==> src/rtl/cube_pkg.sv <==
// Shared definitions for the LED-cube write controller: command codes and FSM states.
package cube_pkg;

  localparam logic [7:0] CUBE_CMD_ADDR_WR   = 8'hcc;
  localparam logic [7:0] CUBE_CMD_DATA_WR   = 8'hda;
  localparam logic [7:0] CUBE_CMD_LAYER_SEL = 8'hce;

  typedef enum logic [1:0] {
    ST_IDLE = 2'd0,
    ST_ADDR = 2'd1,
    ST_LSEL = 2'd2,
    ST_DATA = 2'd3
  } state_e;

endpackage

==> src/rtl/cube_write_ctl.sv <==
// Decodes a command/data byte stream into pixel addresses, colour byte enables
// and layer masks for writing a frame into the cube's pixel memories.
module cube_write_ctl
  import cube_pkg::*;
#(
  parameter int         LAYERS        = 8,
  parameter int         PIXELS        = 64,
  parameter int         COLORS        = 3,
  parameter logic [7:0] CMD_ADDR_WR   = CUBE_CMD_ADDR_WR,
  parameter logic [7:0] CMD_DATA_WR   = CUBE_CMD_DATA_WR,
  parameter logic [7:0] CMD_LAYER_SEL = CUBE_CMD_LAYER_SEL,
  localparam int        AW            = $clog2(PIXELS)
) (
  input  logic              clk_in,
  input  logic              rst_n_in,
  input  logic              dc_in,
  input  logic              byte_rdy_in,
  input  logic [7:0]        byte_data_in,
  output logic [AW-1:0]     wr_addr_out,
  output logic [COLORS:0]   byte_en_out,
  output logic [LAYERS-1:0] layer_en_out,
  output logic              frame_rdy_out,
  output logic              frame_err_out,
  output logic              busy_out
);

  localparam int              SW          = $clog2(LAYERS);
  localparam logic [COLORS:0] ADDR_EN     = (COLORS+1)'(1) << COLORS;
  localparam logic [COLORS:0] COLOR_FIRST = (COLORS+1)'(1) << (COLORS-1);
  localparam logic [AW-1:0]   LAST_PIXEL  = AW'(PIXELS-1);

  state_e            state_q, state_d;
  logic [AW-1:0]     wr_addr_q, wr_addr_d;
  logic [COLORS:0]   byte_en_q, byte_en_d;
  logic [LAYERS-1:0] layer_q, layer_d;
  logic [SW-1:0]     start_q, start_d;
  logic              seen_q, seen_d;
  logic              frame_rdy_q, frame_rdy_d;
  logic              frame_err_q, frame_err_d;
  logic [COLORS-1:0] col, col_rot;

  always_ff @(posedge clk_in or negedge rst_n_in) begin
    if (!rst_n_in) begin
      state_q     <= ST_IDLE;
      wr_addr_q   <= '0;
      byte_en_q   <= '0;
      layer_q     <= '0;
      start_q     <= SW'(LAYERS-1);
      seen_q      <= 1'b0;
      frame_rdy_q <= 1'b0;
      frame_err_q <= 1'b0;
    end else begin
      state_q     <= state_d;
      wr_addr_q   <= wr_addr_d;
      byte_en_q   <= byte_en_d;
      layer_q     <= layer_d;
      start_q     <= start_d;
      seen_q      <= seen_d;
      frame_rdy_q <= frame_rdy_d;
      frame_err_q <= frame_err_d;
    end
  end

  always_comb begin
    state_d     = state_q;
    wr_addr_d   = wr_addr_q;
    byte_en_d   = byte_en_q;
    layer_d     = layer_q;
    start_d     = start_q;
    seen_d      = seen_q;
    frame_rdy_d = 1'b0;
    frame_err_d = 1'b0;
    col         = byte_en_q[COLORS-1:0];
    col_rot     = (col >> 1) | (COLORS'(col[0]) << (COLORS-1));

    if (byte_rdy_in) begin
      if (!dc_in) begin
        // seen_q marks a data frame in progress, so any command mid-frame aborts it
        wr_addr_d = '0;
        seen_d    = 1'b0;
        if (state_q == ST_DATA && seen_q) frame_err_d = 1'b1;
        case (byte_data_in)
          CMD_ADDR_WR: begin
            state_d   = ST_ADDR;
            layer_d   = '1;
            byte_en_d = ADDR_EN;
          end
          CMD_LAYER_SEL: state_d = ST_LSEL;
          CMD_DATA_WR: begin
            state_d   = ST_DATA;
            layer_d   = LAYERS'(1) << start_q;
            byte_en_d = COLOR_FIRST;
          end
          default: ;
        endcase
      end else begin
        case (state_q)
          ST_ADDR: begin
            if (wr_addr_q == LAST_PIXEL) begin
              wr_addr_d = '0;
              layer_d   = '0;
              state_d   = ST_IDLE;
            end else begin
              wr_addr_d = wr_addr_q + AW'(1);
            end
          end
          ST_LSEL: begin
            start_d = SW'(byte_data_in % 8'(LAYERS));
            state_d = ST_IDLE;
          end
          ST_DATA: begin
            seen_d    = 1'b1;
            byte_en_d = {byte_en_q[COLORS], col_rot};
            // A pixel is done once its last colour byte has been taken
            if (col[0]) begin
              if (wr_addr_q == LAST_PIXEL) begin
                wr_addr_d = '0;
                if (layer_q[0]) begin
                  layer_d     = '0;
                  state_d     = ST_IDLE;
                  frame_rdy_d = 1'b1;
                  seen_d      = 1'b0;
                end else begin
                  layer_d = {layer_q[0], layer_q[LAYERS-1:1]};
                end
              end else begin
                wr_addr_d = wr_addr_q + AW'(1);
              end
            end
          end
          default: ;
        endcase
      end
    end
  end

  assign wr_addr_out   = wr_addr_q;
  assign byte_en_out   = byte_en_q;
  assign layer_en_out  = layer_q & {LAYERS{byte_rdy_in}};
  assign frame_rdy_out = frame_rdy_q;
  assign frame_err_out = frame_err_q;
  assign busy_out      = (state_q == ST_ADDR) || (state_q == ST_DATA);

endmodule

==> config.mk <==
export PLATFORM = ihp-sg13g2
export DESIGN_NAME = cube_write_ctl
export DESIGN_NICKNAME = d
export VERILOG_FILES = /design/src/rtl/cube_pkg.sv /design/src/rtl/cube_write_ctl.sv
export SDC_FILE = /design/constraint.sdc
export NUM_CORES = 1
export LEC_CHECK = 0
export BUFFER_PORTS_ARGS = -buffer_cell sg13g2_buf_2
export CORE_AREA = 18 18 86 155
export DETAILED_ROUTE_END_ITERATION = 10
export DIE_AREA = 0 0 104 173
export PLACE_DENSITY = 0.49
export REMOVE_ABC_BUFFERS = 1
export SYNTH_ARGS = -nofsm -noshare
export SYNTH_HDL_FRONTEND = slang
export SYNTH_SLANG_ARGS = --single-unit
==> constraint.sdc <==
create_clock -name clk_in -period 1.93 [get_ports clk_in]
set_input_delay 0.2895 -clock clk_in [delete_from_list [all_inputs] [get_ports clk_in]]
set_output_delay 0.2895 -clock clk_in [all_outputs]
set_load 0.005 [all_outputs]
### Word level (Yosys, flattened, before mapping)

Index checks and enable logic that the tools add are counted.

* add/sub/neg operators: 1
* equality and inequality tests: 14
* shift operators: 1
* muxes and demuxes: 35
* bitwise operators: 3
* reduce and logical (&&, ||, !) cells: 12

Operators with widths (number)
* $mux W8: 4
* $pmux W8 S2: 2
* $eq A8 B8 Y1 const B: 3
* $mux W6: 3
* $mux W1: 14
* $ne A3 B3 Y1 const B: 4
* $pmux W2 S3: 2
* $pmux W6 S2: 1
* $reduce_and A3 Y1: 4
* $mux W2: 5
* $and A8 B8 Y8: 1
* $pmux W4 S2: 1
* $shl A1 B3 Y8 const A: 1
* $mux W7: 1
* $reduce_and A7 Y1: 1
* $add A6 B1 Y6 const B: 1
* $eq A6 B6 Y1 const B: 1
* $reduce_and A6 Y1: 1
* $eq A2 B2 Y1 const B: 2
* $mux W4: 1
* $ne A4 B1 Y1 const B: 1
* $reduce_bool A4 Y1: 1
* $mux W3: 1
* $ne A3 B1 Y1 const B: 1
* 9 further kinds: 9

* register bits after elaboration: 26
* bits of input ports: 12
* output and inout bits: 21

### Longest topological paths before layout

Gate-level depths: netlist of the first run.

* depth in word-level cells: 6
* gate-level depth with buffers: 6
* depth with buffers taken out: 5

### Least setup slack after synthesis of the first run

Ideal clock, no wire load.

* path kind: reg-to-reg
* start: register wr_addr_q[0], in the netlist wr_addr_out[0]
* end: register layer_q[7]
* setup time: 0.122 ns
* arrival: 1.127 ns
* data required time: 1.808 ns
* setup slack: 0.681 ns
* cell stages (with the launch flop): 6
* path through: dfrbpq_1 and4_2 nand3_1 and3_1 nor3_2 mux2_1

* cells in the longest elaborated chain, start to end: 3

RTL lines
* from (decl): line cube_write_ctl.sv:33 `logic [AW-1:0] wr_addr_q, wr_addr_d;`
* from (signal assigned): line cube_write_ctl.sv:54 `wr_addr_q <= wr_addr_d;`
* $eq A6 B6 Y1 *: line cube_write_ctl.sv:99, cube_write_ctl.sv:116
* $ne A3 B3 Y1 (no line)
* $reduce_and A6 Y1 (no line) *
* to (signal assigned): line cube_write_ctl.sv:56 `layer_q <= layer_d;`
* to (decl): line cube_write_ctl.sv:35 `logic [LAYERS-1:0] layer_q, layer_d;`

Mark *: on every way between the ends. The rest lies on a longest branch, timed or not.
A chain may end at the register's enable or synchronous reset.

### Final worst setup path of the first run

* start: register wr_addr_q[0], in the netlist wr_addr_out[0]
* end: register layer_q[2]

Same word-level chain as after synthesis.

==> results by group, run 1 <==
Power
  – Lkg Pwr: 0.396 uW
  – Worst-case vdd ir drop: 0.00226 V
  – Pwr Total: 1440 uW
  – PD cells: 478 mW/mm^2

Yosys
  – Seq cells post-synth: 26
  – Sequential area share after synthesis: 0.482
  – Yosys warning count: 1
  – Post-synth top flop: dfrbpq_1
  – Mapped cell area: 0.00265 sq mm
  – Post-Synthesis Cells: 167
  – Syn_area_per_cell: 15.8 sq um
  – Unique masters post-synth: 26

Critical path
  – Req. time, crit path: 2010 ps
  – Setup crit end kind: flop
  – Crit Path Class: reg -> reg
  – Reg2reg path depth: 5
  – CP endpoint: layer_q[2]
  – Critical Path AT: 1500 ps
  – RR Endpoint: layer_q[2]
  – Crit path largest cell delay: 280 ps
  – Worst Path Max Fanout: 8
  – Critical-path cell list: and4_2, nand3_1, and3_1, nor3_2, mux2_1
  – RR Startpoint: wr_addr_out[0]
  – CP startpoint: wr_addr_out[0]
  – Register-to-register setup slack: 500 ps
  – CP bufs+invs: 0
  – Critical path's top delay family: simple AND/OR/NAND/NOR gates
  – CP max stage cell: nor3_2
  – Instance count on the critical path: 5
  – Critical Path Start Type: flop

Detailed routing
  – Vias per cell: 6.27
  – Iteration-0 DRC count of the detailed router: 69
  – Via count: 1,292
  – Wirelength per Cell: 24.8 microns
  – Pre-antenna DRT Iters: 4
  – ANT nets after route: 0
  – Total wire length: 5110 microns
  – DRC Markers: 0

Timing
  – TNS Setup: 0 ps
  – Max-slew headroom: 0.833
  – Max Transition Viols Final: 0
  – Max Freq: 701 MHz
  – RSZ-0062 raised after global routing: no
  – Setup Skew: 5.61 ps
  – Clock period minus worst slack: 1430 ps
  – Final hold vios: 0
  – Max-fanout violation count: 0
  – Tcrit/Tclk final: 0.739
  – Worst Max-Slew Pin Slew: 420 ps
  – Final setup vio count: 0

Global routing
  – Global route overflow: 0
  – GR Util All Layers: 0.0416
  – GRT Metal3 Usage: 0.0671
  – First-pass GRT wire length: 8370 microns
  – GRT Metal4 Usage: 0
  – Vias in the first global route: 1,337
  – Initial antenna violation count: 0
  – Grt Metal2 use: 0.103
  – GRT Max-Usage Layer: Metal2
  – Largest net degree at the start of global routing: 9

CTS
  – CTS Buf Count: 5
  – CTS Sinks: 26
  – CTS tree: done
  – Clk slew on worst S/H paths: 50 ps
  – Clock Latency Late Sink: 190 ps
  – Post-CTS sizing: 0
  – Hold-fix buffers, CTS: 0
  – CTS root buffer: buf_4
  – H-tree levels: 2
  – Clock Tree Buf Depth: 2
  – Postcts setup bufs: 0

Floorplanning
  – Die Wd: 104 microns
  – Die ar.: 0.0180 sq mm
  – Die Y: 173 microns
  – FP Rows: 36
  – Starting density of the core: 0.287
  – Tap cell count: 0
  – I/O pin count: 33
  – Placeable Area: 0.00921 sq mm

Layout
  – Post-route cell area: 0.00300 sq mm
  – Layout fillers: 631
  – Area delta synth->final: 13.5%
  – Share of cells above drive strength 1: 0.209
  – Antenna diodes: 0
  – Post-layout nets: 218

Placed design
  – Routability cong.: 0.501
  – DP Area: 0.00292 sq mm
  – Dpl hpwl: 4030 microns
  – Port bufs: 32

Worst hold path
  – Worst hold start: byte_data_in[2]
  – Hold Crit Class: in -> reg

Status
  – Status: completed

Run
  – Max-cap viol count: 0
## logic make-up after synthesis
family,Yosys count,synth area share
buffers and inverters,14,0.0398
AND/OR/NAND/NOR,78,0.269
flip-flops,26,0.482
AO/OA/AOI/OAI,39,0.141
multiplexers,10,0.0686
## registers in the layout, summed over array words and instances (netlist names)
signal and cells:
layer_q 8, wr_addr_out 6, byte_en_out 4, start_q 3
state_q 2, frame_err_out 1, frame_rdy_out 1, seen_q 1
## layout make-up
| class | count | area [sq um] | area share |
|---|---|---|---|
| clock inverter | 2 | 10.9 | 0.00363 |
| inverter | 8 | 45.4 | 0.0151 |
| multi-input combinational | 127 | 1270 | 0.422 |
| clock buffer | 5 | 72.6 | 0.0242 |
| timing repair buffer | 38 | 334 | 0.111 |
| sequential | 26 | 1270 | 0.424 |
## Yosys cell counts, types with 3 or more instances
cell type	number	area (sq um)
a21oi_1	13	118
a22oi_1	9	97.6
and2_1	14	127
buf_1	5	36.3
dfrbpq_1	26	1270
inv_1	7	38.1
mux2_1	10	181
nand2_1	20	145
nand2b_1	7	63.5
nand3_1	7	63.5
nor2_1	9	65.3
nor2b_1	4	36.3
nor3_1	3	27.2
o21ai_1	16	145
## layout by cell type (no fill, tap or decap), drive strengths merged
cell type | netlist | final
buf | 6 | 43
dfrbpq | 26 | 26
nand2 | 21 | 21
o21ai | 16 | 16
and2 | 14 | 14
a21oi | 13 | 13
mux2 | 10 | 10
inv | 8 | 10
nor2 | 9 | 9
a22oi | 9 | 9
nand2b | 7 | 7
nand3 | 7 | 7
nor2b | 4 | 4
nor3 | 4 | 4
nor4 | 3 | 3
and4 | 2 | 2
or2 | 2 | 2
nand3b | 2 | 2
and3 | 2 | 2
nand4 | 1 | 1
a21o | 1 | 1
## stage by stage
stage | utilization | setup WS [ps] | hold slack, ps | std cells
after detailed placement | 0.317 | 411 | 290 | 199
after global placement | 0.317 | 461 | 293 | 199
final | 0.326 | 503 | 250 | 206
after global routing | 0.326 | 347 | 252 | 206
after floorplan | - | 681 | 266 | 161
after CTS | 0.326 | 497 | 246 | 206
## per-layer routing
metal	wire, microns	up-vias	share of wire
Metal4	79	0	0.015
Metal1	-	682	-
Metal3	2360	17	0.46
Metal2	2670	593	0.52
Metal5	0	-	0
## worst min path at each step
| stage | endpoint | slack (ps) | cells past startpoint |
|---|---|---|---|
| 2_1_floorplan | frame_err_out | 270 | 2 |
| 3_3_place_gp | frame_err_out | 290 | 2 |
| 3_5_place_dp | frame_err_out | 290 | 2 |
| 4_1_cts | start_q[2] | 250 | 2 |
| 5_1_grt | start_q[2] | 250 | 2 |
| 6_report | start_q[2] | 250 | 2 |
## where the power goes
part	internal [uW]	switching, uW
combinational	146	112
clock	99.1	118
sequential	880	81.6
## worst register-to-register path: cells and delay by family (launching register included)
kind	cells	stage delay, ps
DFF	1	260
muxes	1	230
and+or+nand+nor	4	820
Note: power is estimated with default switching activity, not from simulation.
==> run 2, diff against run 1 <==
==> constraint.sdc (replaced) <==
create_clock -name clk_in -period 1.4 [get_ports clk_in]
set_input_delay 0.21 -clock clk_in [delete_from_list [all_inputs] [get_ports clk_in]]
set_output_delay 0.21 -clock clk_in [all_outputs]
set_load 0.005 [all_outputs]
==> run 2 against run 1 <==
Compared with the run above:
- global-route usage is essentially flat
- flip-flop and latch count is the same
- hold slack got worse by 88 ps
- routed wire length is 1.3% lower
- combinational power grew 43%
- clock power rose by 39%
- sequential power is 36% higher
- clock skew is 2.8 ps higher
- clock-buffer cell count unchanged
- critical endpoint unchanged
==> results by group, run 2 (same netlist as run 1, synthesis figures left out) <==
Detailed routing
  – Iteration-0 DRC count of the detailed router: 54
  – Metal2 WL: 2490 microns
  – Routed Metal3 length: 2470 microns
  – Vias per cell: 5.96
  – Pre-antenna DRT Iters: 4
  – Routed length on Metal4: 79 microns
  – Wirelength per Cell: 23.6 microns
  – Via count: 1,276
  – ANT nets after route: 0
  – Max layer used: Metal4
  – Total wire length: 5040 microns
  – DRC Markers: 0

CTS
  – Clk slew on worst S/H paths: 50 ps
  – Post-CTS sizing: 0
  – CTS Sinks: 26
  – Clock Tree Buf Depth: 2
  – Hold-fix buffers, CTS: 0
  – CTS tree: done
  – CTS Buf Count: 5
  – CTS root buffer: buf_4
  – H-tree levels: 2
  – Postcts setup bufs: 0
  – Clock Latency Late Sink: 200 ps

Timing
  – Final setup vio count: 0
  – Max Transition Viols Final: 0
  – Max Freq: 797 MHz
  – Worst Max-Slew Pin Slew: 292 ps
  – Final hold vios: 0
  – Clock period minus worst slack: 1260 ps
  – Max-fanout violation count: 0
  – Tcrit/Tclk final: 0.897
  – RSZ-0062 raised after global routing: no
  – Max-slew headroom: 0.884
  – Final worst hold slack: 162 ps
  – TNS Setup: 0 ps
  – Setup Skew: 8.43 ps

Layout
  – Post-layout nets: 226
  – Area delta synth->final: 15.8%
  – Layout fillers: 649
  – Highest-count cells in the layout ignoring fill and taps: 33 x buf_2, 26 x dfrbpq_1, 20 x nand2_1
  – Most common cell after layout, fill and taps aside: buf_2
  – Area of the multi-input gates: 0.00127 sq mm
  – Antenna diodes: 0
  – Register Area: 0.00127 sq mm
  – Post-route cell area: 0.00306 sq mm
  – Top reg by flops: layer_q
  – Number of flip-flops in the largest register: 8
  – Share of cells above drive strength 1: 0.206

Placed design
  – Routability cong.: 0.501
  – Dpl hpwl: 3990 microns
  – DP Area: 0.00298 sq mm
  – Port bufs: 32

Global routing
  – Initial antenna violation count: 0
  – Largest net degree at the start of global routing: 9
  – Global route overflow: 0
  – GR Util All Layers: 0.0418
  – Vias in the first global route: 1,347
  – First-pass GRT wire length: 8370 microns

Power
  – PD cells: 648 mW/mm^2
  – Lkg Pwr: 0.390 uW
  – Worst-case vdd ir drop: 0.00419 V

Run
  – Max-cap viol count: 0

Floorplanning
  – Die ar.: 0.0180 sq mm
  – FP Rows: 36
  – Tap cell count: 0
  – Placeable Area: 0.00921 sq mm
  – Die Y: 173 microns
  – Starting density of the core: 0.287
  – I/O pin count: 33
  – Die Wd: 104 microns

Critical path
  – Worst Path Max Fanout: 8
  – Critical Path Start Type: flop
  – Req. time, crit path: 1480 ps
  – Setup crit end kind: flop
  – Critical Path AT: 1340 ps
  – Crit Path Class: reg -> reg

Status
  – Status: completed

Worst hold path
  – Hold Crit Class: in -> reg
## run 2: cell types whose count changed in the layout (fill, tap and decap cells not counted), sizes merged
cell  delta
buf      +8
## run 2: per-layer routing
metal,vias up,track usage
Metal5,-,0
Metal1,695,-
Metal3,12,0.0697
Metal4,0,0
Metal2,569,0.101
## run 2: where the power goes
part	internal [uW]	total (uW)	switching, uW
registers	1210	1310	102
clock network	137	303	166
logic	206	368	162
## run 2: metrics by stage
stage / power (uW) / util / instances / setup WS, ps
2_1_floorplan: 1510 / - / 161 / 151
3_3_place_gp: 1700 / 0.323 / 207 / 150
3_5_place_dp: 1710 / 0.323 / 207 / 143
4_1_cts: 2010 / 0.333 / 214 / 124
5_1_grt: 2100 / 0.333 / 214 / 41.4
6_report: 1980 / 0.333 / 214 / 145
## run 2: layout make-up
cell class,count,share of cell area
Clock buffer,5,0.0237
Clock inverter,2,0.00355
Inverter,8,0.0148
Multi-Input combinational cell,127,0.414
Sequential cell,26,0.416
Timing Repair Buffer,46,0.129
## run 2: worst paths after layout
| check | end | start | slack, ps | cells past startpoint |
|---|---|---|---|---|
| setup / recovery | layer_q[2] | wr_addr_out[2] | 140 | 6 |
| max in group asynchronous | layer_q[3] | rst_n_in | 900 | 2 |
| min in group asynchronous | frame_err_out | rst_n_in | 220 | 1 |
| hold reg to reg | frame_err_out | seen_q | 290 | 2 |
| hold / removal | start_q[2] | byte_data_in[2] | 160 | 2 |
| setup reg to reg | layer_q[2] | wr_addr_out[2] | 140 | 6 |
## run 2: critical path: stages, from the launching register on
cell and delay (ps):
dfrbpq_1 230, and4_2 220, nand3_1 140, and3_1 140, nor3_2 70, buf_2 150
mux2_1 180
==> run 3, diff against run 2 <==
--- a/config.mk
+++ b/config.mk
@@ -7,6 +7,7 @@
 export LEC_CHECK = 0
 export BUFFER_PORTS_ARGS = -buffer_cell sg13g2_buf_2
 export CORE_AREA = 18 18 86 155
+export CTS_BUF_LIST = sg13g2_buf_2
 export DETAILED_ROUTE_END_ITERATION = 10
 export DIE_AREA = 0 0 104 173
 export PLACE_DENSITY = 0.49
==> run 3 against run 2 <==
Compared with the run above:
- flip-flop and latch count unchanged
- combinational power barely moved
- worst setup slack got worse by 8.2 ps
- sequential power about the same
- core utilization shrank 0.30 points
- non-clock buffer count unchanged
- cell count is the same
- sequential share of layout area increased by 0.37 points
- clock power is 22% lower
- die area did not move
- first-iteration DRC count up 13%
- clock-buffer cell count stayed put
- largest power group unchanged
==> results by group, run 3 (same netlist as run 1, synthesis figures left out) <==
Status
  – Status: completed

CTS
  – Hold-fix buffers, CTS: 0
  – CTS root buffer: buf_2
  – Postcts setup bufs: 0
  – CTS tree: done
  – CTS Buf Count: 5
  – Clock Latency Late Sink: 210 ps
  – Clock Tree Buf Depth: 2
  – Clk slew on worst S/H paths: 90 ps
  – Post-CTS sizing: 0
  – CTS Sinks: 26
  – H-tree levels: 2

Detailed routing
  – Routed length on Metal4: 87 microns
  – Routed Metal3 length: 2450 microns
  – Wirelength per Cell: 23.6 microns
  – Iteration-0 DRC count of the detailed router: 61
  – DRC Markers: 0
  – Total wire length: 5040 microns
  – Max layer used: Metal4
  – ANT nets after route: 0
  – Via count: 1,275
  – Vias per cell: 5.96
  – Metal2 WL: 2510 microns
  – Pre-antenna DRT Iters: 4

Power
  – Clk pwr share: 0.123
  – Switching share of power: 0.221
  – Worst-case vdd ir drop: 0.00284 V
  – Lkg Pwr: 0.391 uW
  – Share of power burned in registers: 0.684
  – NetSw: 422 uW
  – Pint: 1490 uW
  – PD cells: 629 mW/mm^2
  – Share of total power in combinational logic: 0.193

Global routing
  – GR Util All Layers: 0.0418
  – Vias in the first global route: 1,347
  – Initial antenna violation count: 0
  – First-pass GRT wire length: 8370 microns
  – Largest net degree at the start of global routing: 9
  – Global route overflow: 0

Layout
  – Number of flip-flops in the largest register: 8
  – Highest-count cells in the layout ignoring fill and taps: 38 x buf_2, 26 x dfrbpq_1, 20 x nand2_1
  – Share of cells above drive strength 1: 0.206
  – Top reg by flops: layer_q
  – Most common cell after layout, fill and taps aside: buf_2
  – Area delta synth->final: 14.7%
  – Antenna diodes: 0
  – Post-layout nets: 226

Timing
  – Clock period minus worst slack: 1260 ps
  – Max Transition Viols Final: 0
  – Final setup vio count: 0
  – Worst Max-Slew Pin Slew: 291 ps
  – Final worst hold slack: 143 ps
  – Setup Skew: 13.2 ps
  – Final hold vios: 0
  – TNS Setup: 0 ps
  – Tcrit/Tclk final: 0.902
  – Max Freq: 792 MHz
  – RSZ-0062 raised after global routing: no
  – Max-slew headroom: 0.884
  – Max-fanout violation count: 0

Placed design
  – Dpl hpwl: 3990 microns
  – Routability cong.: 0.501
  – Port bufs: 32

Floorplanning
  – Die ar.: 0.0180 sq mm
  – Starting density of the core: 0.287
  – Die Y: 173 microns
  – Die Wd: 104 microns
  – FP Rows: 36
  – I/O pin count: 33
  – Placeable Area: 0.00921 sq mm
  – Tap cell count: 0

Critical path
  – Req. time, crit path: 1500 ps
  – Setup crit end kind: flop
  – Critical Path Start Type: flop
  – Crit Path Class: reg -> reg
  – Critical Path AT: 1360 ps
  – Worst Path Max Fanout: 8
  – Critical-path cell list: and4_2, nand3_1, and3_1, nor3_2, buf_2, mux2_1
  – CP max stage cell: dfrbpq_1
  – Critical path's top delay family: simple AND/OR/NAND/NOR gates
  – Crit path largest cell delay: 250 ps
  – CP bufs+invs: 1

Worst hold path
  – Hold Crit Class: in -> reg

Run
  – Max-cap viol count: 0
-- run 3: changes by cell type in the layout (fill, tap and decap cells not counted) --
cell   previous run  this run
buf_4             5         0
buf_2            33        38
-- run 3: through the flow --
stage / std cells / total power, uW / cell area, sq um / util / setup slack [ps]
floorplan: 161 / 1510 / 2590 / - / 151
global placement: 207 / 1700 / 2980 / 0.323 / 150
detailed placement: 207 / 1710 / 2980 / 0.323 / 143
CTS: 214 / 1930 / 3040 / 0.330 / 113
global route: 214 / 2020 / 3040 / 0.330 / 30.5
finish: 214 / 1910 / 3040 / 0.330 / 137
-- run 3: final timing paths --
check,endpoint,slack [ps],from,cells past startpoint
hold reg to reg,frame_err_out,290,seen_q,2
min in group asynchronous,frame_err_out,210,rst_n_in,1
hold / removal,start_q[2],140,byte_data_in[2],2
setup reg to reg,layer_q[2],140,wr_addr_out[2],6
max in group asynchronous,layer_q[3],910,rst_n_in,2
setup / recovery,layer_q[2],140,wr_addr_out[2],6
-- run 3: power groups by stage --
stage          Sequential, uW  Combinational [uW]  Clock, uW
3_5_place_dp             1330                 373          0
3_3_place_gp             1330                 373          0
2_1_floorplan            1310                 205          0
4_1_cts                  1310                 377        246
5_1_grt                  1330                 418        274
6_report                 1310                 368        236
-- run 3: final cells by class --
type                    count  area [sq um]
multi-input cells         127          1270
repair buffers             46           394
flip-flops and latches     26          1270
inverters                   8          45.4
clock buffers               5          45.4
fillers                   651          6170
clock inverters             2          10.9
-- run 3: layer usage --
metal / GRT usage / vias up
Metal5: 0 / -
Metal4: 0 / 0
Metal3: 0.0697 / 14
Metal2: 0.101 / 567
Metal1: - / 694
